This design was run with modified .lib files in place of the original ASAP7 PDK's. Gate delays, capacitances and power were changed (see the excerpt below), so these are not the results of the original ASAP7. The PDK's .lef, .gds and wire RC files are unchanged.

## src/rtl/dram_arbiter_pkg.sv

```systemverilog
// Shared types for the data-RAM arbiter.
//  - req_id_t    : requester id (3 bits, enough for up to 8 requesters)
//  - arb_state_e : arbiter FSM states (encoding 3 is unused and recovers to IDLE)
//  - ARB_OP_*    : operation encoding stored with a grant
//  - grant_t     : registered grant (winner id, op, rd+wr conflict flag)
package dram_arbiter_pkg;

    localparam int unsigned ID_W = 3;

    typedef logic [ID_W-1:0] req_id_t;

    typedef enum logic [1:0] {
        ARB_IDLE   = 2'd0,
        ARB_ISSUE  = 2'd1,
        ARB_RDWAIT = 2'd2
    } arb_state_e;

    localparam logic ARB_OP_RD = 1'b0;
    localparam logic ARB_OP_WR = 1'b1;

    typedef struct packed {
        req_id_t id;
        logic    op;
        logic    conflict;
    } grant_t;

    // Id of the requester after 'id', wrapping explicitly at nreq-1 -> 0.
    function automatic req_id_t next_id(input req_id_t id, input int unsigned nreq);
        int unsigned nxt;
        nxt = 32'(id) + 32'd1;
        if (nxt >= nreq) begin
            nxt = 32'd0;
        end
        return ID_W'(nxt);
    endfunction

endpackage

```

## src/rtl/dram_arbiter_rr_pick.sv

```systemverilog
// Combinational round-robin picker.
//  act_i : per-requester active vector
//  ptr_i : requester with highest priority this round
//  win_o : first active requester found searching upward from ptr_i, mod NREQ
//  any_o : at least one requester is active
// Rotates act_i so ptr_i lands at position 0, priority-encodes, then un-rotates.
module dram_arbiter_rr_pick
    import dram_arbiter_pkg::*;
#(
    parameter int unsigned NREQ = 4
) (
    input  logic [NREQ-1:0] act_i,
    input  req_id_t         ptr_i,
    output req_id_t         win_o,
    output logic            any_o
);

    logic [NREQ-1:0] rot;
    req_id_t         idx;
    int unsigned     off;
    logic            found;

    // base + offset modulo NREQ; both operands are below NREQ so one subtract suffices.
    function automatic req_id_t wrap_add(input req_id_t base, input int unsigned ofs);
        int unsigned s;
        s = 32'(base) + ofs;
        if (s >= NREQ) begin
            s = s - NREQ;
        end
        return ID_W'(s);
    endfunction

    always_comb begin
        rot   = '0;
        idx   = '0;
        off   = 0;
        found = 1'b0;
        // rotate
        for (int unsigned j = 0; j < NREQ; j++) begin
            idx = wrap_add(ptr_i, j);
            for (int unsigned k = 0; k < NREQ; k++) begin
                if (ID_W'(k) == idx) begin
                    rot[j] = act_i[k];
                end
            end
        end
        // priority encode, lowest rotated position wins
        for (int unsigned j = 0; j < NREQ; j++) begin
            if (!found && rot[j]) begin
                found = 1'b1;
                off   = j;
            end
        end
        any_o = found;
        win_o = wrap_add(ptr_i, off);
    end

endmodule

```

## src/rtl/dram_arbiter.sv

```systemverilog
// Round-robin arbiter sharing one single-port data RAM between NREQ requesters.
//  Clk, Rst_n          : clock, asynchronous active-low reset
//  req_rd/req_wr       : per-requester level requests, held until done
//  req_addr/req_wdata  : packed per-requester address / write data
//  done/err            : one-cycle completion pulse; err flags a rd+wr conflict
//  rdata               : read data, updated when a read completes
//  mem_*               : registered RAM port; mem_rdata arrives the cycle after mem_read
//  busy                : arbiter is not IDLE
module dram_arbiter
    import dram_arbiter_pkg::*;
#(
    parameter int unsigned WIDTH = 8,
    parameter int unsigned AW    = 8,
    parameter int unsigned NREQ  = 4
) (
    input  logic                    Clk,
    input  logic                    Rst_n,
    input  logic [NREQ-1:0]         req_rd,
    input  logic [NREQ-1:0]         req_wr,
    input  logic [NREQ*AW-1:0]      req_addr,
    input  logic [NREQ*WIDTH-1:0]   req_wdata,
    output logic [NREQ-1:0]         done,
    output logic [WIDTH-1:0]        rdata,
    output logic [NREQ-1:0]         err,
    output logic [AW-1:0]           mem_addr,
    output logic [WIDTH-1:0]        mem_wdata,
    output logic                    mem_read,
    output logic                    mem_write,
    input  logic [WIDTH-1:0]        mem_rdata,
    output logic                    busy
);

    arb_state_e      state_q, state_d;
    grant_t          grant_q, grant_d;
    req_id_t         ptr_q, ptr_d;

    logic [NREQ-1:0] act_c;
    req_id_t         pick_win;
    logic            pick_any;

    logic [AW-1:0]    sel_addr;
    logic [WIDTH-1:0] sel_wdata;
    logic             sel_rd, sel_wr;
    logic [NREQ-1:0]  win_vec;

    logic [NREQ-1:0]  done_d, err_d;
    logic [WIDTH-1:0] rdata_d, mem_wdata_d;
    logic [AW-1:0]    mem_addr_d;
    logic             mem_read_d, mem_write_d, busy_d;

    // A requester seeing its done pulse is still holding its old request; mask it.
    assign act_c = (req_rd | req_wr) & ~done;

    dram_arbiter_rr_pick #(.NREQ(NREQ)) u_rr_pick (
        .act_i (act_c),
        .ptr_i (ptr_q),
        .win_o (pick_win),
        .any_o (pick_any)
    );

    // Request mux for the picked requester, and one-hot of the registered winner.
    always_comb begin
        sel_addr  = '0;
        sel_wdata = '0;
        sel_rd    = 1'b0;
        sel_wr    = 1'b0;
        win_vec   = '0;
        for (int unsigned i = 0; i < NREQ; i++) begin
            if (ID_W'(i) == pick_win) begin
                sel_addr  = req_addr[i*AW +: AW];
                sel_wdata = req_wdata[i*WIDTH +: WIDTH];
                sel_rd    = req_rd[i];
                sel_wr    = req_wr[i];
            end
            win_vec[i] = (ID_W'(i) == grant_q.id);
        end
    end

    // State register.
    always_ff @(posedge Clk or negedge Rst_n) begin
        if (!Rst_n) begin
            state_q <= ARB_IDLE;
        end else begin
            state_q <= state_d;
        end
    end

    // Next-state logic.
    always_comb begin
        state_d = state_q;
        case (state_q)
            ARB_IDLE:   if (pick_any) state_d = ARB_ISSUE;
            ARB_ISSUE:  state_d = (grant_q.op == ARB_OP_WR) ? ARB_IDLE : ARB_RDWAIT;
            ARB_RDWAIT: state_d = ARB_IDLE;
            default:    state_d = ARB_IDLE;
        endcase
    end

    // Output / datapath next values.
    always_comb begin
        grant_d     = grant_q;
        ptr_d       = ptr_q;
        done_d      = '0;
        err_d       = '0;
        rdata_d     = rdata;
        mem_addr_d  = mem_addr;
        mem_wdata_d = mem_wdata;
        mem_read_d  = 1'b0;
        mem_write_d = 1'b0;
        case (state_q)
            ARB_IDLE: begin
                if (pick_any) begin
                    // A rd+wr conflict is served as a write.
                    grant_d.id       = pick_win;
                    grant_d.op       = sel_wr ? ARB_OP_WR : ARB_OP_RD;
                    grant_d.conflict = sel_rd & sel_wr;
                    mem_addr_d       = sel_addr;
                    mem_wdata_d      = sel_wdata;
                    mem_write_d      = sel_wr;
                    mem_read_d       = ~sel_wr;
                end
            end
            ARB_ISSUE: begin
                ptr_d = next_id(grant_q.id, NREQ);
                if (grant_q.op == ARB_OP_WR) begin
                    done_d = win_vec;
                    err_d  = grant_q.conflict ? win_vec : '0;
                end
            end
            ARB_RDWAIT: begin
                done_d  = win_vec;
                rdata_d = mem_rdata;
            end
            default: ;
        endcase
        busy_d = (state_d != ARB_IDLE);
    end

    // Registered outputs and grant/pointer state.
    always_ff @(posedge Clk or negedge Rst_n) begin
        if (!Rst_n) begin
            grant_q   <= '0;
            ptr_q     <= '0;
            done      <= '0;
            err       <= '0;
            rdata     <= '0;
            mem_addr  <= '0;
            mem_wdata <= '0;
            mem_read  <= 1'b0;
            mem_write <= 1'b0;
            busy      <= 1'b0;
        end else begin
            grant_q   <= grant_d;
            ptr_q     <= ptr_d;
            done      <= done_d;
            err       <= err_d;
            rdata     <= rdata_d;
            mem_addr  <= mem_addr_d;
            mem_wdata <= mem_wdata_d;
            mem_read  <= mem_read_d;
            mem_write <= mem_write_d;
            busy      <= busy_d;
        end
    end

endmodule

```

## config.mk

```make
export PLATFORM = asap7
export DESIGN_NAME = dram_arbiter
export DESIGN_NICKNAME = d
export VERILOG_FILES = /design/src/rtl/dram_arbiter_pkg.sv /design/src/rtl/dram_arbiter_rr_pick.sv /design/src/rtl/dram_arbiter.sv
export SDC_FILE = /design/constraint.sdc
export NUM_CORES = 1
export LEC_CHECK = 0
export BC_NLDM_LIB_FILES = /design/modified/asap7sc7p5t_AO_RVT_FF_nldm_211120.lib /design/modified/asap7sc7p5t_INVBUF_RVT_FF_nldm_220122.lib /design/modified/asap7sc7p5t_OA_RVT_FF_nldm_211120.lib /design/modified/asap7sc7p5t_SIMPLE_RVT_FF_nldm_211120.lib /design/modified/asap7sc7p5t_SEQ_RVT_FF_nldm_220123.lib
export BUFFER_PORTS_ARGS = -buffer_cell BUFx2_ASAP7_75t_R
export CORE_UTILIZATION = 53
export CORNER = BC
export DETAILED_ROUTE_END_ITERATION = 10
export PLACE_DENSITY_LB_ADDON = 0.15
export SYNTH_ARGS = -nofsm -noshare
export SYNTH_HDL_FRONTEND = slang
export SYNTH_SLANG_ARGS = --single-unit
```

## constraint.sdc

```tcl
# times in ps, capacitances in fF
create_clock -name Clk -period 490 [get_ports Clk]
set_input_delay 49 -clock Clk [delete_from_list [all_inputs] [get_ports Clk]]
set_output_delay 49 -clock Clk [all_outputs]
set_load 1 [all_outputs]
```

## asap7_excerpts/config.mk

```make
# Some lines of asap7/config.mk
# The design's config.mk overrides what is set with ?=.
export DONT_USE_CELLS          = *x1p*_ASAP7* *xp*_ASAP7*
export DONT_USE_CELLS          += SDF* ICG*
export MIN_ROUTING_LAYER       ?= M2
export MIN_CLK_ROUTING_LAYER   ?= M4
export MAX_ROUTING_LAYER       ?= M7
```

## asap7_excerpts/tech.lef

```lef
# Some lines of asap7/lef/asap7_tech_1x_201209.lef
LAYER M1
  TYPE ROUTING ;
  DIRECTION VERTICAL ;
  PITCH 0.036 ;
  WIDTH 0.018 ;
END M1
LAYER M2
  TYPE ROUTING ;
  DIRECTION HORIZONTAL ;
  WIDTH 0.018 ;
  PITCH 0.045 0.036 ;
END M2
LAYER M3
  TYPE ROUTING ;
  DIRECTION VERTICAL ;
  PITCH 0.036 ;
  WIDTH 0.018 ;
END M3
LAYER M4
  TYPE ROUTING ;
  DIRECTION HORIZONTAL ;
  PITCH 0.048 ;
  WIDTH 0.024 ;
END M4
LAYER M5
  TYPE ROUTING ;
  DIRECTION VERTICAL ;
  PITCH 0.048 ;
  WIDTH 0.024 ;
END M5
LAYER M6
  TYPE ROUTING ;
  DIRECTION HORIZONTAL ;
  PITCH 0.064 ;
  WIDTH 0.032 ;
END M6
LAYER M7
  TYPE ROUTING ;
  DIRECTION VERTICAL ;
  PITCH 0.064 ;
  WIDTH 0.032 ;
  TYPE ROUTING ;
  DIRECTION VERTICAL ;
END M7
# Some lines of asap7/lef/asap7sc7p5t_28_R_1x_220121a.lef
SITE asap7sc7p5t
  CLASS CORE ;
  SIZE 0.054 BY 0.270 ;
END asap7sc7p5t
```

## asap7_excerpts/setRC.tcl

```tcl
# Some lines of asap7/setRC.tcl
# Resistance in kohm and capacitance in fF, per um of wire. Final timing uses extracted values instead.
set_layer_rc -layer M2 -resistance 4.62311E-02 -capacitance 1.84542E-01
set_layer_rc -layer M3 -resistance 3.63251E-02 -capacitance 1.53955E-01
set_layer_rc -layer M4 -resistance 2.03083E-02 -capacitance 1.89434E-01
set_layer_rc -layer M5 -resistance 1.93005E-02 -capacitance 1.71593E-01
set_layer_rc -layer M6 -resistance 1.18619E-02 -capacitance 1.76146E-01
set_layer_rc -layer M7 -resistance 1.25311E-02 -capacitance 1.47030E-01
set_wire_rc -signal -resistance 3.23151E-02 -capacitance 1.73323E-01
set_wire_rc -clock -resistance 5.13971E-02 -capacitance 1.44549E-01
```

## asap7_excerpts/modified/cells.lib

```liberty
/* modified .lib (not the original values) */
/* Excerpt of the modified library that the flow read. Cells: for some kinds of gate, the type with
   the most total area after synthesis of the first run. It also covers part of the worst setup path
   after synthesis of the first run. Some of that path's arcs have their delay table, with only the
   index points near the path's slews and loads. Where several tables fit an arc's edges, the
   slowest sets its delay; tables that set no delay on this path are left out. The other tables are
   samples, cut to their first index points. Units and nominal conditions, the same in each file,
   are given once. Other cells, attributes and tables are omitted. */
/* /design/modified/asap7sc7p5t_AO_RVT_FF_nldm_211120.lib (modified) */
library (asap7sc7p5t_AO_RVT_FF_nldm_211120) {
  delay_model : table_lookup;
  capacitive_load_unit (1,ff);
  leakage_power_unit : "1pW";
  time_unit : "1ps";
  voltage_unit : "1V";
  input_threshold_pct_fall : 50;
  input_threshold_pct_rise : 50;
  nom_voltage : 0.77;
  output_threshold_pct_fall : 50;
  output_threshold_pct_rise : 50;
  slew_lower_threshold_pct_fall : 10;
  slew_lower_threshold_pct_rise : 10;
  slew_upper_threshold_pct_fall : 90;
  slew_upper_threshold_pct_rise : 90;
  lu_table_template (delay_template_7x7_x1) {
    variable_1 : input_net_transition;
    variable_2 : total_output_net_capacitance;
  }
  power_lut_template (power_template_7x7_x1) {
    variable_1 : input_transition_time;
    variable_2 : total_output_net_capacitance;
  }
  cell (AO211x2_ASAP7_75t_R) {
    area : 0.23328;
    pin (Y) {
      direction : output;
      function : "(A1 * A2) + (B) + (C)";
      timing () {
        related_pin : "A1";
        timing_sense : positive_unate;
        timing_type : combinational;
        cell_rise (delay_template_7x7_x1) {
          index_1 ("10, 20, 40");
          index_2 ("1.44, 2.88, 5.76, 11.52");
          values ( \
            "16.9048, 19.0028, 22.5229, 28.7854", \
            "19.1981, 21.2728, 24.7924, 31.054", \
            "23.1583, 25.2579, 28.8059, 35.0869" \
          );
        }
      }
    }
    pin (A1) {
      direction : input;
      capacitance : 0.98905;
      rise_capacitance : 0.973634;
      fall_capacitance : 0.98905;
    }
    pin (A2) {
      direction : input;
      capacitance : 0.937217;
      rise_capacitance : 0.928316;
      fall_capacitance : 0.937217;
    }
    pin (B) {
      direction : input;
      capacitance : 0.894746;
      rise_capacitance : 0.879583;
      fall_capacitance : 0.894746;
    }
    pin (C) {
      direction : input;
      capacitance : 0.934624;
      rise_capacitance : 0.934624;
      fall_capacitance : 0.932635;
    }
  }
  cell (AO221x1_ASAP7_75t_R) {
    area : 0.1458;
    leakage_power () {
      value : 190.204;
    }
    pin (Y) {
      direction : output;
      function : "(A1 * A2) + (B1 * B2) + (C)";
      timing () {
        related_pin : "A2";
        timing_sense : positive_unate;
        timing_type : combinational;
        when : "(A1 * !B1 * !B2 * !C)";
        cell_rise (delay_template_7x7_x1) {
          index_1 ("10, 20");
          index_2 ("0.72, 1.44, 2.88");
          values ( \
            "15.9342, 17.9077, 21.287", \
            "17.4271, 19.394, 22.7543" \
          );
        }
      }
      timing () {
        related_pin : "C";
        timing_sense : positive_unate;
        timing_type : combinational;
        when : "(A1 * !A2 * !B1 * !B2)";
        cell_rise (delay_template_7x7_x1) {
          index_1 ("5, 10, 20");
          index_2 ("0.72, 1.44");
          values ( \
            "10.3801, 12.1052", \
            "11.636, 13.3581", \
            "13.7786, 15.4974" \
          );
        }
      }
      internal_power () {
        related_pin : "C";
        when : "(!A1 * !A2 * !B1 * !B2)";
        rise_power (power_template_7x7_x1) {
          index_1 ("5, 10");
          index_2 ("0.72, 1.44, 2.88");
          values ( \
            "0.0978597, 0.10178, 0.106135", \
            "0.0949888, 0.0987255, 0.102153" \
          );
        }
      }
    }
    pin (A1) {
      direction : input;
      capacitance : 0.519154;
      rise_capacitance : 0.511711;
      fall_capacitance : 0.519154;
    }
    pin (A2) {
      direction : input;
      capacitance : 0.48531;
      rise_capacitance : 0.482494;
      fall_capacitance : 0.48531;
    }
    pin (B1) {
      direction : input;
      capacitance : 0.564731;
      rise_capacitance : 0.564717;
      fall_capacitance : 0.564731;
    }
    pin (B2) {
      direction : input;
      capacitance : 0.53221;
      rise_capacitance : 0.53221;
      fall_capacitance : 0.527186;
    }
    pin (C) {
      direction : input;
      capacitance : 0.529068;
      rise_capacitance : 0.521421;
      fall_capacitance : 0.529068;
    }
  }
}
/* /design/modified/asap7sc7p5t_INVBUF_RVT_FF_nldm_220122.lib (modified) */
library (asap7sc7p5t_INVBUF_RVT_FF_nldm_211120) {
  lu_table_template (delay_template_7x7_x1) {
    variable_1 : input_net_transition;
    variable_2 : total_output_net_capacitance;
  }
  cell (BUFx2_ASAP7_75t_R) {
    area : 0.0729;
    leakage_power () {
      value : 184.395;
    }
    pin (Y) {
      direction : output;
      function : "A";
      timing () {
        related_pin : "A";
        timing_sense : positive_unate;
        timing_type : combinational;
        cell_rise (delay_template_7x7_x1) {
          index_1 ("10, 20");
          index_2 ("2.88, 5.76");
          values ( \
            "10.8432, 13.5106", \
            "12.6101, 15.2707" \
          );
        }
      }
    }
    pin (A) {
      direction : input;
      capacitance : 0.507797;
      rise_capacitance : 0.507797;
      fall_capacitance : 0.507501;
    }
  }
  cell (INVx1_ASAP7_75t_R) {
    area : 0.04374;
    leakage_power () {
      value : 56.0999;
    }
    pin (Y) {
      direction : output;
      function : "!A";
      timing () {
        related_pin : "A";
        timing_sense : negative_unate;
        timing_type : combinational;
        cell_rise (delay_template_7x7_x1) {
          index_1 ("5, 10, 20");
          index_2 ("0.72, 1.44, 2.88");
          values ( \
            "5.66287, 7.81609, 12.0325", \
            "7.27438, 9.64965, 13.847", \
            "9.55497, 12.7101, 17.6817" \
          );
        }
      }
    }
    pin (A) {
      direction : input;
      capacitance : 0.519624;
      rise_capacitance : 0.519595;
      fall_capacitance : 0.519624;
    }
  }
}
/* /design/modified/asap7sc7p5t_OA_RVT_FF_nldm_211120.lib (modified) */
library (asap7sc7p5t_OA_RVT_FF_nldm_211120) {
  lu_table_template (delay_template_7x7_x1) {
    variable_1 : input_net_transition;
    variable_2 : total_output_net_capacitance;
  }
  power_lut_template (power_template_7x7_x1) {
    variable_1 : input_transition_time;
    variable_2 : total_output_net_capacitance;
  }
  cell (OA211x2_ASAP7_75t_R) {
    area : 0.11664;
    pin (Y) {
      direction : output;
      function : "(A1 * B * C) + (A2 * B * C)";
      timing () {
        related_pin : "C";
        timing_sense : positive_unate;
        timing_type : combinational;
        when : "(A1 * A2 * B)";
        cell_fall (delay_template_7x7_x1) {
          index_1 ("20, 40");
          index_2 ("1.44, 2.88");
          values ( \
            "27.7976, 30.3403", \
            "33.97, 36.5144" \
          );
        }
      }
    }
    pin (A1) {
      direction : input;
      capacitance : 0.541166;
      rise_capacitance : 0.536639;
      fall_capacitance : 0.541166;
    }
    pin (A2) {
      direction : input;
      capacitance : 0.570419;
      rise_capacitance : 0.570067;
      fall_capacitance : 0.570419;
    }
    pin (B) {
      direction : input;
      capacitance : 0.437017;
      rise_capacitance : 0.437017;
      fall_capacitance : 0.430291;
    }
    pin (C) {
      direction : input;
      capacitance : 0.447261;
      rise_capacitance : 0.447261;
      fall_capacitance : 0.439142;
    }
  }
  cell (OA21x2_ASAP7_75t_R) {
    area : 0.10206;
    leakage_power () {
      value : 192.981;
    }
    pin (Y) {
      direction : output;
      function : "(A1 * B) + (A2 * B)";
      internal_power () {
        related_pin : "B";
        when : "(!A1 * A2)";
        rise_power (power_template_7x7_x1) {
          index_1 ("5, 10, 20");
          index_2 ("1.44, 2.88");
          values ( \
            "0.201201, 0.210512", \
            "0.195734, 0.204427", \
            "0.191327, 0.197547" \
          );
        }
      }
    }
    pin (A1) {
      direction : input;
      capacitance : 0.618357;
      rise_capacitance : 0.61012;
      fall_capacitance : 0.618357;
    }
    pin (A2) {
      direction : input;
      capacitance : 0.64849;
      rise_capacitance : 0.64849;
      fall_capacitance : 0.648421;
    }
    pin (B) {
      direction : input;
      capacitance : 0.636321;
      rise_capacitance : 0.636321;
      fall_capacitance : 0.629252;
    }
  }
  cell (OAI22x1_ASAP7_75t_R) {
    area : 0.1458;
    pin (Y) {
      direction : output;
      function : "(!A1 * !A2) + (!B1 * !B2)";
      timing () {
        related_pin : "B1";
        timing_sense : negative_unate;
        timing_type : combinational;
        when : "(A1 * A2 * !B2)";
        cell_rise (delay_template_7x7_x1) {
          index_1 ("10, 20");
          index_2 ("0.72, 1.44, 2.88");
          values ( \
            "8.92098, 10.5559, 13.7987", \
            "10.687, 12.4978, 15.8176" \
          );
        }
      }
    }
    pin (A1) {
      direction : input;
      capacitance : 1.19764;
      rise_capacitance : 1.18129;
      fall_capacitance : 1.19764;
    }
    pin (A2) {
      direction : input;
      capacitance : 1.33519;
      rise_capacitance : 1.33519;
      fall_capacitance : 1.33423;
    }
    pin (B1) {
      direction : input;
      capacitance : 1.10439;
      rise_capacitance : 1.10301;
      fall_capacitance : 1.10439;
    }
    pin (B2) {
      direction : input;
      capacitance : 1.24926;
      rise_capacitance : 1.24926;
      fall_capacitance : 1.23281;
    }
  }
}
/* /design/modified/asap7sc7p5t_SIMPLE_RVT_FF_nldm_211120.lib (modified) */
library (asap7sc7p5t_SIMPLE_RVT_FF_nldm_250407) {
  lu_table_template (delay_template_7x7) {
    variable_1 : input_net_transition;
    variable_2 : total_output_net_capacitance;
  }
  cell (AND3x1_ASAP7_75t_R) {
    area : 0.08748;
    cell_leakage_power : 90.2752;
    leakage_power () {
      value : 90.2752;
    }
    pin (Y) {
      direction : output;
      function : "(A * B * C)";
      timing () {
        related_pin : "A";
        timing_sense : positive_unate;
        timing_type : combinational;
        cell_rise (delay_template_7x7) {
          index_1 ("5, 10, 20");
          index_2 ("0.72, 1.44");
          values ( \
            "11.5448, 13.4211", \
            "12.4651, 14.331", \
            "14.2896, 16.1652" \
          );
        }
      }
    }
    pin (A) {
      direction : input;
      capacitance : 0.627189;
      rise_capacitance : 0.626325;
      fall_capacitance : 0.627189;
    }
    pin (B) {
      direction : input;
      capacitance : 0.587949;
      rise_capacitance : 0.587949;
      fall_capacitance : 0.577225;
    }
    pin (C) {
      direction : input;
      capacitance : 0.6196;
      rise_capacitance : 0.6196;
      fall_capacitance : 0.608139;
    }
  }
  cell (NAND2x1_ASAP7_75t_R) {
    area : 0.08748;
    cell_leakage_power : 188.399;
    leakage_power () {
      value : 188.399;
    }
    pin (Y) {
      direction : output;
      function : "(!A) + (!B)";
      timing () {
        related_pin : "A";
        timing_sense : negative_unate;
        timing_type : combinational;
        cell_rise (delay_template_7x7) {
          index_1 ("5, 10, 20");
          index_2 ("0.72, 1.44, 2.88");
          values ( \
            "4.65296, 5.85432, 8.18958", \
            "5.63639, 6.84492, 9.19608", \
            "7.37658, 8.81454, 11.2584" \
          );
        }
      }
    }
    pin (A) {
      direction : input;
      capacitance : 0.787655;
      rise_capacitance : 0.787655;
      fall_capacitance : 0.763076;
    }
    pin (B) {
      direction : input;
      capacitance : 0.788801;
      rise_capacitance : 0.787626;
      fall_capacitance : 0.788801;
    }
  }
  cell (NOR2x1_ASAP7_75t_R) {
    area : 0.08748;
    cell_leakage_power : 91.2871;
    leakage_power () {
      value : 91.2871;
    }
    pin (Y) {
      direction : output;
      function : "(!A * !B)";
      timing () {
        related_pin : "A";
        timing_sense : negative_unate;
        timing_type : combinational;
        cell_rise (delay_template_7x7) {
          index_1 ("5, 10");
          index_2 ("0.72, 1.44");
          values ( \
            "4.53052, 5.7919", \
            "5.3443, 6.64594" \
          );
        }
      }
    }
    pin (A) {
      direction : input;
      capacitance : 0.71903;
      rise_capacitance : 0.694815;
      fall_capacitance : 0.71903;
    }
    pin (B) {
      direction : input;
      capacitance : 0.728765;
      rise_capacitance : 0.728765;
      fall_capacitance : 0.727472;
    }
  }
  cell (OR3x1_ASAP7_75t_R) {
    area : 0.08748;
    cell_leakage_power : 186.385;
    leakage_power () {
      value : 186.385;
    }
    pin (Y) {
      direction : output;
      function : "(A) + (B) + (C)";
      timing () {
        related_pin : "A";
        timing_sense : positive_unate;
        timing_type : combinational;
        cell_rise (delay_template_7x7) {
          index_1 ("5, 10");
          index_2 ("0.72, 1.44, 2.88");
          values ( \
            "6.39074, 7.7223, 10.2181", \
            "7.29101, 8.62426, 11.1249" \
          );
        }
      }
    }
    pin (A) {
      direction : input;
      capacitance : 0.503345;
      rise_capacitance : 0.503345;
      fall_capacitance : 0.5024;
    }
    pin (B) {
      direction : input;
      capacitance : 0.472154;
      rise_capacitance : 0.463124;
      fall_capacitance : 0.472154;
    }
    pin (C) {
      direction : input;
      capacitance : 0.497626;
      rise_capacitance : 0.487536;
      fall_capacitance : 0.497626;
    }
  }
  cell (TIEHIx1_ASAP7_75t_R) {
    area : 0.04374;
    cell_leakage_power : 1.66915;
    leakage_power () {
      value : 1.66915;
    }
    pin (H) {
      direction : output;
      function : "1";
    }
  }
}
/* /design/modified/asap7sc7p5t_SEQ_RVT_FF_nldm_220123.lib (modified) */
library (asap7sc7p5t_SEQ_RVT_FF_nldm_220123) {
  lu_table_template (delay_template_7x7) {
    variable_1 : input_net_transition;
    variable_2 : total_output_net_capacitance;
  }
  power_lut_template (passive_power_template_7x1) {
    variable_1 : input_transition_time;
  }
  cell (DFFASRHQNx1_ASAP7_75t_R) {
    area : 0.37908;
    leakage_power () {
      value : 408.036;
    }
    pin (QN) {
      direction : output;
      function : "IQN";
      timing () {
        related_pin : "CLK";
        timing_sense : non_unate;
        timing_type : rising_edge;
        cell_fall (delay_template_7x7) {
          index_1 ("5, 10, 20");
          index_2 ("2.88, 5.76");
          values ( \
            "47.2242, 56.9538", \
            "48.7774, 58.5041", \
            "51.6101, 61.3373" \
          );
        }
      }
    }
    pin (CLK) {
      direction : input;
      capacitance : 0.372332;
      rise_capacitance : 0.372332;
      fall_capacitance : 0.372189;
      internal_power () {
        when : "(!D * !RESETN * !SETN * !QN)";
        rise_power (passive_power_template_7x1) {
          index_1 ("5, 10");
          values ( \
            "0.34788, 0.342846" \
          );
        }
      }
    }
    pin (D) {
      direction : input;
      capacitance : 0.461337;
      rise_capacitance : 0.461337;
      fall_capacitance : 0.459178;
    }
    pin (RESETN) {
      direction : input;
      capacitance : 0.594153;
      rise_capacitance : 0.594153;
      fall_capacitance : 0.592224;
    }
    pin (SETN) {
      direction : input;
      capacitance : 0.8617;
      rise_capacitance : 0.859961;
      fall_capacitance : 0.8617;
    }
    ff (IQN,IQNN) {
      clear : "!SETN";
      clocked_on : "CLK";
      next_state : "!D";
      preset : "!RESETN";
    }
  }
}
```

# results with the modified .lib
# Yosys cells after proc, flatten, opt, wreduce, memory -nomap -nowiden
# Index checks and enable logic that the tools add are counted.
# Widths: inputs -> output; s select.
[totals]
memories = 0
ramBits = 0
rom_bits = 0
output_inout_bits = 35
wordCells = 127
register_bits = 45
latch_bits = 0
[op_classes]
reduce_logical = 15
n_div = 0
n_shift = 0
add_sub_neg = 10
bitwise = 5
n_mux = 58
multipliers = 0
order_cmp = 6
eq_ne = 20
[op_table]
columns = ["op", "n"]
rows = [
  ["$mux 8", 8],
  ["$eq 2x3->1 const A", 12],
  ["$mux 1", 34],
  ["$ge 4x3->1 const B", 5],
  ["$eq 1x3->1 const A", 6],
  ["$logic_not 3->1", 6],
  ["$mux 3", 6],
  ["$mux 4", 4],
  ["$sub 3x3->3 const B", 5],
  ["$add 3x1->4 const B", 2],
  ["$add 3x2->4 const B", 2],
  ["$mux 2", 4],
  ["$pmux 4 s2", 1],
  ["$add 3x2->4", 1],
  ["$and 4x4->4", 1],
  ["$not 4->4", 1],
  ["$or 4x4->4", 1],
  ["$pmux 2 s2", 1],
  ["$ge 3x3->1 const B", 1],
  ["$logic_and 1x1->1", 3],
  ["$logic_not 1->1", 3],
  ["$eq 2x1->1 const B", 1],
  ["$eq 2x2->1 const B", 1],
  ["$logic_not 2->1", 1],
  ["4 further kinds", 4],
]

# Logic depth before layout (Yosys ltp)
# Gate-level depths: netlist of the first run.
[depth]
ltp_word = 28
depth_mapped = 9
mapped_depth_nobuf = 6

# Hierarchy
# A second synthesis of the first run with hierarchy kept.
[unflattened]
hier_cells = 292
hier_area_um2 = 39.118
[by_module_without_submodules]
columns = ["module", "seq_area_each_um2", "instances", "area_each_um2", "cells_per_inst"]
rows = [
  ["dram_arbiter", 16.680, 1, 35.575, 258],
  ["dram_arbiter_rr_pick", 0.000, 1, 3.543, 34],
]

# Least setup slack after synthesis of the first run
# No wires, ideal clock.
[synth_path]
path_type = "register to register"
from = "register done[0]"
to = "register mem_addr[5]"
arrival_time_ps = 162.7
stages_incl_launch_ff = 8
period_less_slack_ps = 177.4
setup_time_ps = 14.7
t_required_ps = 475.3
n_path_buf = 1
slack_ps = 312.6
path_cell_list = "DFFASRHQNx1 > OA211x2 > OAI22x1 > AO211x2 > BUFx2 > AO221x1 > AO221x1 > OA21x2"
[synth_between]
elab_chain_cells = 24
[synth_lines]
columns = ["element", "line_no", "text"]
rows = [
  ["from (decl)", "dram_arbiter.sv:22", "output logic [NREQ-1:0] done,"],
  ["from (signal assigned)", "dram_arbiter.sv:155", "done <= done_d;"],
  ["$not 4->4 (*)", "dram_arbiter.sv:52", "assign act_c = (req_rd | req_wr) & ~done;"],
  ["$and 4x4->4 (*)", "dram_arbiter.sv:52", ""],
  ["$mux 1 (4 in a row)", "dram_arbiter_rr_pick.sv:42", "if (ID_W'(k) == idx) begin"],
  ["$mux 1", "dram_arbiter_rr_pick.sv:49", "if (!found && rot[j]) begin"],
  ["$logic_not 1->1", "dram_arbiter_rr_pick.sv:49", ""],
  ["$logic_and 1x1->1", "dram_arbiter_rr_pick.sv:49", ""],
  ["$mux 1", "dram_arbiter_rr_pick.sv:49", ""],
  ["$logic_not 1->1", "dram_arbiter_rr_pick.sv:49", ""],
  ["[... 2 more ...]", "-", ""],
  ["$logic_not 1->1", "dram_arbiter_rr_pick.sv:49", ""],
  ["$logic_and 1x1->1", "dram_arbiter_rr_pick.sv:49", ""],
  ["$mux 2", "dram_arbiter_rr_pick.sv:49", ""],
  ["$add 3x2->4", "dram_arbiter_rr_pick.sv:26", "s = 32'(base) + ofs;"],
  ["$ge 4x3->1 / $sub 3x3->3 (equally long branches)", "dram_arbiter_rr_pick.sv:27, dram_arbiter_rr_pick.sv:28", ""],
  ["$mux 3", "dram_arbiter_rr_pick.sv:27", "if (s >= NREQ) begin"],
  ["$logic_not 3->1", "dram_arbiter.sv:69", "if (ID_W'(i) == pick_win) begin"],
  ["$mux 8 (4 in a row)", "dram_arbiter.sv:69", ""],
  ["to (signal assigned)", "dram_arbiter.sv:158", "mem_addr <= mem_addr_d;"],
  ["to (decl)", "dram_arbiter.sv:25", "output logic [AW-1:0] mem_addr,"],
]
# Mark *: on every way between the ends. The rest lies on a longest branch, timed or not.
# A chain may end at the register's enable or synchronous reset.

# Worst setup path after layout of the first run
[layout_path]
from = "register done[2]"
to = "register grant_q[0] (netlist name)"
[layout_between]
elab_chain_cells = 23
[layout_lines]
columns = ["element", "line_no", "text"]
rows = [
  ["$not 4->4 (*)", "dram_arbiter.sv:52", ""],
  ["$and 4x4->4 (*)", "dram_arbiter.sv:52", ""],
  ["$mux 1 (2 in a row)", "dram_arbiter_rr_pick.sv:42", ""],
  ["$mux 1", "dram_arbiter_rr_pick.sv:49", ""],
  ["$logic_not 1->1", "dram_arbiter_rr_pick.sv:49", ""],
  ["$logic_and 1x1->1", "dram_arbiter_rr_pick.sv:49", ""],
  ["$mux 1", "dram_arbiter_rr_pick.sv:49", ""],
  ["$logic_not 1->1", "dram_arbiter_rr_pick.sv:49", ""],
  ["[... 3 more ...]", "-", ""],
  ["$logic_and 1x1->1", "dram_arbiter_rr_pick.sv:49", ""],
  ["$mux 2", "dram_arbiter_rr_pick.sv:49", ""],
  ["$add 3x2->4", "dram_arbiter_rr_pick.sv:26", ""],
  ["$ge 4x3->1 / $sub 3x3->3 (equally long branches)", "dram_arbiter_rr_pick.sv:27, dram_arbiter_rr_pick.sv:28", ""],
  ["$mux 3", "dram_arbiter_rr_pick.sv:27", ""],
  ["$logic_not 3->1", "dram_arbiter.sv:69", ""],
  ["$mux 1 (4 in a row)", "dram_arbiter.sv:69", ""],
  ["$and 1x1->1", "dram_arbiter.sv:116", "grant_d.conflict = sel_rd & sel_wr;"],
  ["to (signal assigned)", "dram_arbiter.sv:153", "grant_q <= grant_d;"],
  ["to (decl)", "dram_arbiter.sv:34", "grant_t grant_q, grant_d;"],
]
# Marks and branches as above.

# Cells and area after synthesis of the first run, for the excerpt's cell types
[synth_cells_by_type]
columns = ["lib_cell", "n", "area_um2"]
rows = [
  ["DFFASRHQNx1", 43, 16.300],
  ["AO221x1", 34, 4.957],
  ["OA21x2", 25, 2.552],
  ["INVx1", 43, 1.881],
  ["AND3x1", 14, 1.225],
  ["AO211x2", 3, 0.700],
  ["BUFx2", 8, 0.583],
  ["NOR2x1", 6, 0.525],
  ["OR3x1", 6, 0.525],
  ["NAND2x1", 5, 0.437],
  ["OA211x2", 3, 0.350],
  ["OAI22x1", 2, 0.292],
  ["TIEHIx1", 1, 0.044],
  ["types not in the excerpt (18)", 46, 5.016],
  ["all cells", 239, 35.386],
]

# Worst setup path after synthesis of the first run, arc by arc
# No wires, ideal clock.
[synth_launch]
path_type = "register to register"
launch_clk_at_ps = 0.0
[synth_path_arcs]
columns = ["lib_cell", "arc", "edge_in_out", "input_transition_ps", "load_cap_fF", "cell_delay_ps", "out_arrival_ps"]
rows = [
  ["DFFASRHQNx1", "CLK->QN", "rise->fall", 0.0, 3.40, 47.4, 47.4],
  ["OA211x2", "C->Y", "fall->fall", 29.6, 1.58, 31.0, 78.4],
  ["OAI22x1", "B1->Y", "fall->rise", 10.2, 0.97, 9.5, 88.0],
  ["AO211x2", "A1->Y", "rise->rise", 15.3, 4.48, 22.2, 110.1],
  ["BUFx2", "A->Y", "rise->rise", 14.1, 4.90, 13.4, 123.6],
  ["AO221x1", "A2->Y", "rise->rise", 11.4, 0.52, 15.6, 139.2],
  ["AO221x1", "C->Y", "rise->rise", 6.7, 0.64, 10.6, 149.8],
  ["OA21x2", "B->Y", "rise->rise", 7.1, 0.46, 12.9, 162.7],
]
[synth_path_end]
arrival_time_ps = 162.7
t_required_ps = 475.3
slack_ps = 312.6

# results with the modified .lib
==> results.md, run 1 <==
- Cts repair resizes: 0
- CTS tree: done
- Lkg Pwr: a little over 40 nW
- Vias: 3,068
- Crit share post-route: around 50%
- Post-synth top flop: DFFASRHQNx1
- Final hold violations: 0
- Worst-Margin Slew: about 130 ps
- Overall power: slightly below 0.8 mW
- RSZ-0062 raised after global routing: no
- Register bit count reported by yosys: 43
- Hold Path Class: input pin to asynchronous set/reset pin
- Mapped cell area: approximately 35 um2
- Asr flop ratio synth: 100%
- Max Buffers Root-to-Sink: 2
- VDD IR-drop max: between 4 and 5 mV
- Crit path kind: flop to flop
- Multi-input gate area: ~16 um2
- H-tree Lvls: 2
- Final Max Tran Viols: 0
- Avg Inst Size Synth: 0.148 um2
- Crit-path max FO: 23
- Startpoint types: flop
- Synth warn: 1
- Number of global-route vias before repair: between 2k and 3k
- Outcome: finished clean
- CP Data Arrival Time: ~250 ps
- Yosys cell types: 31
- Global-route wire length before repair: around 1300 um
- Max-Cap Viols: 0
- DRT Pass-1 Iters: 4
- Grt total ovfl: 0
- FILL cells: about 350
- Required time of the critical path: between 500 and 600 ps
- Residual DRC: 0
- Final wirelength: around 850 um
- Fmax: 4100 MHz
- # rows: 29
- Reg clk slew, reported paths: between 15 and 20 ps
- Drt wl/cell: roughly 1.9 um
- Initial Utilization: 55.8%
- Setup bufs post-CTS: 0
- Dpl ws: 243 ps
- Routed Antenna Nets: 0
- Cells after Synth: 239
- GPL Wtd Cong: around 0.55
- Max stage delay on crit path: approximately 70 ps
- Initial DRC Count: around 120
- Vias per cell: 6.83
- # diodes: 0
- Rel. slew slack: between 50% and 60%
- Die W: 10.2 um
- CP endpoint kind: flop
- # port buffers: ~120
- Io pins: ~120
- Most common cell after layout, fill and taps aside: BUFx2
- Cts-stage hold buffer count: 0
- Seq. cell area: between 15 and 20 um2
- Die ar.: roughly 100 um2
- Clock Latency Late Sink: about 24 ps
- CTS root buffer: BUFx2
- WP depth: 6
- Crit-path leading delay family: buffers and inverters
- Core area: approximately 63 um2
- Seq/Total Area, Yosys: a little under half
- Share of cells above drive strength 1: 43.0%
- WP buf/inv: 1
- Fin nets: roughly 470
- Gr usage total: 10.2%
- CTS buffer count: 5
- CTS Sinks: 43
- Final TNS setup: 0 ps
- Worst setup margin: between 200 and 250 ps
- Reg2reg path depth: 6
- Largest net degree at the start of global routing: between 40 and 50
- Area Growth Syn to Fin: 33.0%
- Pwr per Cell Area: ~16,000 nW/um2
- Die Ht: a little over 10 um
- Detail Placement HPWL: 672 um
- Worst path slowest cell: INVx1
- Commonest non-fill, non-tap cells in the layout: BUFx2 (121), INVx1 (43), DFFASRHQNx1 (43), TIEHIx1 (43), AO221x1 (34)
- Cell-by-cell trace of the critical path: OA21x2 > OR4x1 > NAND3x1 > INVx1 > NOR2x1 > AO31x2
- Worst Skew: between 2 and 3 ps
- Setup violations, final: 0
- Tmin final: 244 ps
worst register-to-register path: cells and delay by family (launching register included):
kind                   cells  stage delay [ps]
DFF                        1               54
and+or+nand+nor            3               65
buffers and inverters      1               74
AOI/OAI and AO/OA          2               38
report_power, final:
group / leakage (nW) / internal (mW) / switching, mW
registers: 10.6 / 0.225 / 0.0396
logic: 29.4 / 0.215 / 0.218
clock network: 1.43 / 0.0369 / 0.0351
metrics by stage:
stage	utilization [%]	cell area [um2]	instances	hold WS, ps
after floorplan	-	37.2	281	31.9
after global placement	72.9	46.2	442	43.7
after detailed placement	72.9	46.2	442	42.9
after CTS	74.2	47.1	449	29.3
after global routing	74.2	47.1	449	27.7
final	74.2	47.1	449	23.7
flip-flops by register name, summed over array words and instances (netlist names):
register   count
err            4
ptr_q          2
mem_write      1
busy           1
grant_q        4
mem_wdata      8
state_q        2
mem_read       1
done           4
mem_addr       8
rdata          8
synth_stat cells, types with 2 or more instances:
library cell | count | share of area (%)
NAND2x1 | 5 | 1.2
OA211x2 | 3 | 0.99
OAI21x1 | 5 | 1.6
INVx1 | 43 | 5.3
OR2x2 | 3 | 0.74
OR3x1 | 6 | 1.5
OA21x2 | 25 | 7.2
BUFx3 | 3 | 0.74
AO221x1 | 34 | 14
AND3x1 | 14 | 3.5
NOR2x1 | 6 | 1.5
OAI22x1 | 2 | 0.82
OR4x1 | 2 | 0.58
BUFx6f | 2 | 0.82
AO21x2 | 2 | 0.58
AND2x2 | 5 | 1.2
DFFASRHQNx1 | 43 | 46
AO211x2 | 3 | 2.0
BUFx2 | 8 | 1.6
AO32x1 | 3 | 0.99
AO22x1 | 2 | 0.74
AO21x1 | 10 | 2.5
NAND3x1 | 2 | 0.91
path summary, 6_finish.rpt:
| check | startpoint | to | slack, ps |
|---|---|---|---|
| worst max register to register | done[2]$_DFF_PN0_ | grant_q[0]$_DFFE_PN0P_ | 246 |
| worst min-delay path | Rst_n | err[0]$_DFF_PN0_ | 24 |
| worst max-delay path | done[2]$_DFF_PN0_ | grant_q[0]$_DFFE_PN0P_ | 246 |
| worst min register to register | grant_q[0]$_DFFE_PN0P_ | grant_q[0]$_DFFE_PN0P_ | 44 |
| min in group Clk | mem_rdata[2] | rdata[2]$_DFFE_PN0P_ | 32 |
| max in group asynchronous | Rst_n | mem_addr[1]$_DFFE_PN0P_ | 443 |
area by class of cell:
cell class / count / share of cell area [%]
timing repair buffer: 116 / 18.0
sequential: 43 / 34.6
clock buffer: 7 / 1.77
inverter: 44 / 4.12
tap: 58 / 3.59
tie: 43 / 4.00
multi-input combinational: 138 / 33.9
cell families after synthesis:
group	count (synthesis)	share of synthesized area [%]
other cells	1	0.124
compound gates	93	33.3
simple gates	45	11.8
buf+inv	57	8.69
flops	43	46.1
layer usage:
| layer | vias to the layer above | share of wire [%] | wire length (um) | global-route usage [%] |
|---|---|---|---|---|
| M1 | 1134 | - | - | - |
| M2 | 1564 | 31 | 267 | 22.3 |
| M3 | 284 | 43 | 370 | 18.9 |
| M4 | 84 | 14 | 118 | 3.51 |
| M5 | 2 | 11 | 98 | 5.71 |
| M6 | 0 | 0 | 0 | 0 |
| M7 | - | 0 | 0 | 0 |
Note: power is estimated with default switching activity, not from simulation.
==> run 2: changes to the inputs <==
--- a/config.mk
+++ b/config.mk
@@ -5,9 +5,10 @@
 export SDC_FILE = /design/constraint.sdc
 export NUM_CORES = 1
 export LEC_CHECK = 0
+export ABC_AREA = 1
 export BC_NLDM_LIB_FILES = /design/modified/asap7sc7p5t_AO_RVT_FF_nldm_211120.lib /design/modified/asap7sc7p5t_INVBUF_RVT_FF_nldm_220122.lib /design/modified/asap7sc7p5t_OA_RVT_FF_nldm_211120.lib /design/modified/asap7sc7p5t_SIMPLE_RVT_FF_nldm_211120.lib /design/modified/asap7sc7p5t_SEQ_RVT_FF_nldm_220123.lib
 export BUFFER_PORTS_ARGS = -buffer_cell BUFx2_ASAP7_75t_R
-export CORE_UTILIZATION = 53
+export CORE_UTILIZATION = 48
 export CORNER = BC
 export DETAILED_ROUTE_END_ITERATION = 10
 export PLACE_DENSITY_LB_ADDON = 0.15
==> constraint.sdc (replaced) <==
# times in ps, capacitances in fF
create_clock -name Clk -period 200 [get_ports Clk]
set_input_delay 20 -clock Clk [delete_from_list [all_inputs] [get_ports Clk]]
set_output_delay 20 -clock Clk [all_outputs]
set_load 1 [all_outputs]
# results with the modified .lib
==> run 2 against run 1 <==
Effect of this change: synthesized cell count rose by 59%; die area increased by 41%; wire length is 11% higher; global-route usage down 2.0 points; critical path type unchanged.
==> results.md, run 2 <==
- Outcome: finished clean
- Worst Skew: 2.50 ps (-0.00696 ps)
- Top layer in use: M5
- Commonest non-fill, non-tap cells in the layout: BUFx2 (130), NAND2x1 (83), NOR2x1 (53)
- CP Data Arrival Time: 202 ps (-52 ps)
- Io pins: 117 (unchanged)
- Register bit count reported by yosys: 43 (unchanged)
- Vias: 3,549 (+16%)
- Crit path kind: flop to flop
- # port buffers: 116 (unchanged)
- Global-route wire length before repair: 1580 um (+20%)
- Final TNS setup: 0 ps (unchanged)
- Cell taking the most area after synthesis: DFFASRHQNx1
- Asr flop ratio synth: 100% (unchanged)
- # diodes: 0 (unchanged)
- Cell-by-cell trace of the critical path: BUFx6f > INVx6 > NAND2x2 > NOR2x1 > INVx1 > NAND2x1 > NAND3x1 > NAND2x1 > NAND2x2 > BUFx3 > NOR2x2 > BUFx6f > NAND2x1 > AND3x1 > AOI21x1
- Setup violations, final: 0 (unchanged)
- Hold Path Class: input pin to asynchronous set/reset pin
- Final wirelength: 947 um (+11%)
- Share of the synthesized area in the top cell type: 33.5% (-13 points)
- Post-synth top cells: NAND2x1 (83), NOR2x1 (53), DFFASRHQNx1 (43), INVx1 (43)
- Worst path slowest cell: DFFASRHQNx1
- Initial DRC Count: 71 (-40%)
- H-tree Lvls: 2 (unchanged)
- Synth warn: 1 (unchanged)
- Drt wl/cell: 1.50 um (-21%)
- Post-synth top flop: DFFASRHQNx1
- DRT Pass-1 Iters: 4 (unchanged)
- Cts repair resizes: 0 (unchanged)
- Max stage delay on crit path: 46 ps (-24 ps)
- Crit-path max FO: 19 (-17%)
- Crit share post-route: 95.6% (+46 points)
- Area Growth Syn to Fin: 28.7%
- Seq/Total Area, Yosys: 33.5% (-13 points)
- Core area: 100 um2 (+58%)
- Dpl ws: 9.78 ps (-234 ps)
- Vias per cell: 5.63 (-18%)
- Final hold violations: 0 (unchanged)
- Residual DRC: 0 (unchanged)
- CP endpoint kind: flop
- Die W: 12.1 um (+19%)
- CTS root buffer: BUFx2
- Reg clk slew, reported paths: 17 ps (about the same)
- # rows: 37 (+28%)
- WL M3: 425 um (+15%)
- Largest net degree at the start of global routing: 44 (unchanged)
- Tmin final: 191 ps (-52.9 ps)
- Detail Placement HPWL: 785 um (+17%)
- Share of cells above drive strength 1: 35.4% (-7.5 points)
- Max-Cap Viols: 0 (unchanged)
- Yosys cell types: 26 (-16%)
- Die ar.: 146 um2 (+41%)
- Critical Path Most Common Cell: NAND2x1
- Top-count cell post-synth: NAND2x1
- CTS Sinks: 43 (unchanged)
- Inst Count DP: 607 (+37%)
- Non-filler instance count after layout: 630 (+40%)
- Mapped cell area: 48.7 um2 (+38%)
- Fmax: 5230 MHz (+28%)
- Largest regs: mem_addr x8, mem_wdata x8, rdata x8
- Startpoint types: flop
- Synth top area cells: DFFASRHQNx1 (33%), NAND2x1 (15%), NOR2x1 (9.5%)
- Avg Inst Size Synth: 0.129 um2 (-13%)
- Die Ht: 12.1 um (+19%)
- Worst-Margin Slew: 82.6 ps (-49.8 ps)
- Routed Antenna Nets: 0 (unchanged)
- Max Buffers Root-to-Sink: 2 (unchanged)
- Number of global-route vias before repair: 3,587 (+24%)
- Worst setup margin: 8.86 ps (-237 ps)
- CTS tree: done
- Most common cell after layout, fill and taps aside: BUFx2
- Clock Latency Late Sink: 24 ps (about the same)
- Fin nets: 637 (+35%)
- Final Max Tran Viols: 0 (unchanged)
- Gr usage total: 8.13% (-2.0 points)
- WL M2: 351 um (+31%)
- GPL Wtd Cong: 0.544 (-0.66%)
- Initial Utilization: 48.5% (-7.2 points)
- Routed wl M4: 113 um (-4.2%)
- Grt total ovfl: 0 (unchanged)
- Cells after Synth: 379 (+59%)
- Required time of the critical path: 211 ps (-289 ps)
- Rel. slew slack: 74.2% (+16 points)
- CTS buffer count: 5 (unchanged)
==> run 2: cell types whose count changed in the layout (fill, tap and decap cells not counted), sizes merged, moves of 16 or more <==
cell,change
AOI21,+16
AO221,-34
NAND3,+24
NOR2,+56
NAND2,+88
BUF,+24
OA21,-25
==> run 2: cells by family (layout without fill, tap and decap cells) <==
logic type	count (synthesis)	in the layout	share of synthesized area (%)
AOI/OAI and AO/OA	30	30	6.41
other	1	43	0.0898
buffers and inverters	67	202	9.19
and+or+nand+nor	236	236	50.2
DFF	43	43	33.5
xor gates and xnor gates	2	2	0.658
==> run 2: final timing paths <==
| path | from | to | slack [ps] | cells after the start |
|---|---|---|---|---|
| worst max-delay path | ptr_q[1]$_DFFE_PN0P_ | mem_wdata[7]$_DFFE_PN0P_ | 9 | 15 |
| worst min-delay path | Rst_n | err[2]$_DFF_PN0_ | 3 | 2 |
| worst max register to register | ptr_q[1]$_DFFE_PN0P_ | mem_wdata[7]$_DFFE_PN0P_ | 9 | 15 |
| worst min register to register | grant_q[1]$_DFFE_PN0P_ | busy$_DFF_PN0_ | 38 | 1 |
| max in group asynchronous | Rst_n | mem_wdata[7]$_DFFE_PN0P_ | 173 | 2 |
| min in group Clk | req_wr[2] | mem_read$_DFF_PN0_ | 6 | 4 |
==> run 2: area by class of cell <==
class / count / area, um2
Multi-Input combinational cell: 268 / 27.9
Tap cell: 74 / 2.16
Fill cell: 566 / 37.6
Sequential cell: 43 / 16.3
Clock inverter: 1 / 0.0729
Timing Repair Buffer: 140 / 10.7
Inverter: 54 / 2.84
Tie cell: 43 / 1.88
Clock buffer: 7 / 0.831
==> run 2: timing repair <==
action,in CTS,in global routing
setup buffers,0,6
endpoints found under the setup margin,0,16
hold buffers,9,0
endpoints found under the hold margin,16,0
==> run 2: worst max-delay path: cells and delay by family (launching register included) <==
family,cells,cell delay (ps)
compound gates,1,6
buf+inv,5,55
flops,1,46
simple gates,9,63
==> run 2: metrics by stage <==
stage / utilization (%) / instance area [um2] / hold slack [ps]
after CTS: 61.9 / 62.1 / 4.51
after global placement: 60.3 / 60.6 / 27.0
after detailed placement: 60.3 / 60.6 / 27.2
after floorplan: - / 50.5 / 2.93
after global routing: 62.5 / 62.7 / 4.10
final: 62.5 / 62.7 / 3.15
==> run 2: routing by layer <==
layer	track usage [%]	up-vias
M7	0	-
M6	0	0
M5	3.44	0
M4	4.08	61
M3	15.2	211
M2	17.5	1806
M1	-	1471
Power of run 2 is not shown: default switching activity piles up to over one toggle a cycle in this logic, so the estimate is an artifact.
==> run 3: changes to the inputs <==
--- a/config.mk
+++ b/config.mk
@@ -5,10 +5,9 @@
 export SDC_FILE = /design/constraint.sdc
 export NUM_CORES = 1
 export LEC_CHECK = 0
-export ABC_AREA = 1
 export BC_NLDM_LIB_FILES = /design/modified/asap7sc7p5t_AO_RVT_FF_nldm_211120.lib /design/modified/asap7sc7p5t_INVBUF_RVT_FF_nldm_220122.lib /design/modified/asap7sc7p5t_OA_RVT_FF_nldm_211120.lib /design/modified/asap7sc7p5t_SIMPLE_RVT_FF_nldm_211120.lib /design/modified/asap7sc7p5t_SEQ_RVT_FF_nldm_220123.lib
 export BUFFER_PORTS_ARGS = -buffer_cell BUFx2_ASAP7_75t_R
-export CORE_UTILIZATION = 48
+export CORE_UTILIZATION = 45
 export CORNER = BC
 export DETAILED_ROUTE_END_ITERATION = 10
 export PLACE_DENSITY_LB_ADDON = 0.15
# results with the modified .lib
==> run 3 against run 2 <==
Effect of this change: register-to-register slack better by 3 ps; final cell count is 26% lower; core utilization is 0.96 points higher; global-route usage is 0.81 points higher; critical path depth is 9 lower; die area is 19% lower; flip-flop and latch count stayed put; maximum frequency is 1.6% higher; clock skew is 0.23 ps higher.
==> results.md, run 3 (synthesis gave the netlist of run 1 again) <==
- Outcome: finished clean
- Die W: 10.9 um (-10%)
- Required time of the critical path: 220 ps (+10 ps)
- # diodes: 0 (unchanged)
- Pwr per Cell Area: just over 40,000 nW/um2
- Detail Placement HPWL: 688 um (-12%)
- Routed Antenna Nets: 0 (unchanged)
- Startpoint types: flop
- CTS buffer count: 5 (unchanged)
- Share of cells above drive strength 1: 44.5% (+9.1 points)
- Final Max Tran Viols: 0 (unchanged)
- Vias: 3,099 (-13%)
- Rel. slew slack: 75.1% (+0.87 points)
- Number of global-route vias before repair: 2,909 (-19%)
- Final wirelength: 873 um (-7.8%)
- Global-route wire length before repair: 1360 um (-14%)
- VDD IR-drop max: roughly 8.7 mV
- Clock Latency Late Sink: 24 ps (about the same)
- FILL cells: 425 (-25%)
- WL M3: 380 um (-11%)
- CP endpoint kind: flop
- # port buffers: 116 (unchanged)
- Reg2reg path depth: 6 (-9)
- DRT Pass-1 Iters: 4 (unchanged)
- Worst-Margin Slew: 79.8 ps (-2.77 ps)
- GPL Wtd Cong: 0.550 (+1.2%)
- CTS Sinks: 43 (unchanged)
- Most common cell after layout, fill and taps aside: BUFx2
- Crit-path max FO: 18 (-1)
- Max-Cap Viols: 0 (unchanged)
- Largest net degree at the start of global routing: 44 (unchanged)
- RSZ-0062 raised after global routing: no
- Crit path kind: flop to flop
- Largest regs: mem_addr x8, mem_wdata x8, rdata x8
- Lkg Pwr: between 40 and 50 nW
- Io pins: 117 (unchanged)
- CTS root buffer: BUFx2
- Worst Skew: 2.74 ps (+0.235 ps)
- Fmax: 5320 MHz (+1.6%)
- Area Growth Syn to Fin: 36.3%
- Max Buffers Root-to-Sink: 2 (unchanged)
- Die ar.: 118 um2 (-19%)
- Routed wl M4: 91 um (-19%)
- Tmin final: 188 ps (-3.10 ps)
- # rows: 32 (-14%)
- Die Ht: 10.9 um (-10%)
- Setup violations, final: 0 (unchanged)
- Core area: 76.0 um2 (-24%)
- Residual DRC: 0 (unchanged)
- CTS tree: done
- Setup bufs post-CTS: 0 (unchanged)
- Initial DRC Count: 173 (+140%)
- CP Data Arrival Time: 209 ps (+6 ps)
- Crit share post-route: 94.0% (-1.5 points)
- Vias per cell: 6.65 (+18%)
- Final TNS setup: 0 ps (unchanged)
- Commonest non-fill, non-tap cells in the layout: BUFx2 (122), INVx1 (43), DFFASRHQNx1 (43), TIEHIx1 (43), AO221x1 (34)
- Multi-input gate area: 16.0 um2 (-43%)
- Grt total ovfl: 0 (unchanged)
- Initial Utilization: 46.5% (-2.0 points)
- Seq. cell area: 16.3 um2 (unchanged)
- Min Hold Slack: 2.08 ps (-1.07 ps)
- H-tree Lvls: 2 (unchanged)
- Hold Path Class: input pin to asynchronous set/reset pin
- Drt wl/cell: 1.87 um (+25%)
- Reg clk slew, reported paths: 16 ps (about the same)
- Gr usage total: 8.94% (+0.81 points)
- Fin nets: 484 (-24%)
- Final hold violations: 0 (unchanged)
- WL M2: 301 um (-14%)
-- run 3: what timing repair did --
action / CTS / global route
gates resized for setup: 0 / 0
hold endpoints to repair: 0 / 8
hold buffers: 0 / 1
-- run 3: final cells by class --
class / instances / area share, %
clock buffer: 7 / 1.72
tap: 64 / 3.87
tie: 43 / 3.90
inverter: 44 / 4.02
timing repair buffer: 127 / 19.6
multi-input combinational: 138 / 33.1
sequential: 43 / 33.8
-- run 3: stage by stage --
stage          utilization (%)  cell area, um2  power [mW]  setup WS, ps  instances
2_1_floorplan                -            37.2        1.52          22.6        281
3_3_place_gp              62.3            47.3        1.77          20.7        458
3_5_place_dp              62.3            47.3        1.78          18.1        458
4_1_cts                   63.3            48.2        1.95          15.4        465
5_1_grt                   63.4            48.2        2.02          8.65        466
6_report                  63.4            48.2        1.94          12.0        466
-- run 3: final timing paths --
check                                       start                       to  slack, ps
min in group Clk                     mem_rdata[2]     rdata[2]$_DFFE_PN0P_          3
hold / removal                              Rst_n         err[3]$_DFF_PN0_          2
setup / recovery                done[2]$_DFF_PN0_   grant_q[1]$_DFFE_PN0P_         12
setup reg to reg                done[2]$_DFF_PN0_   grant_q[1]$_DFFE_PN0P_         12
max in group asynchronous                   Rst_n  mem_addr[6]$_DFFE_PN0P_        175
hold reg to reg            grant_q[0]$_DFFE_PN0P_   grant_q[0]$_DFFE_PN0P_         42
-- run 3: report_power, final --
part           total, mW  internal (mW)  switching, mW
Sequential         0.621          0.551         0.0696
Combinational       1.15          0.577          0.569
Clock              0.176         0.0904         0.0851
-- run 3: critical path: stages (launching register included) --
cell and delay (ps):
DFFASRHQNx1 51, OA21x2 24, OAI22x1 9, AO33x2 36, AO222x2 28, AO21x2 17
OA21x2 15
-- run 3: per-layer routing --
layer	global-route usage, %	share of wire [%]	vias up
M4	3.08	10	94
M5	6.25	11	0
M3	16.2	44	241
M6	0	0	0
M2	18.9	34	1608
M7	0	0	-
M1	-	-	1156
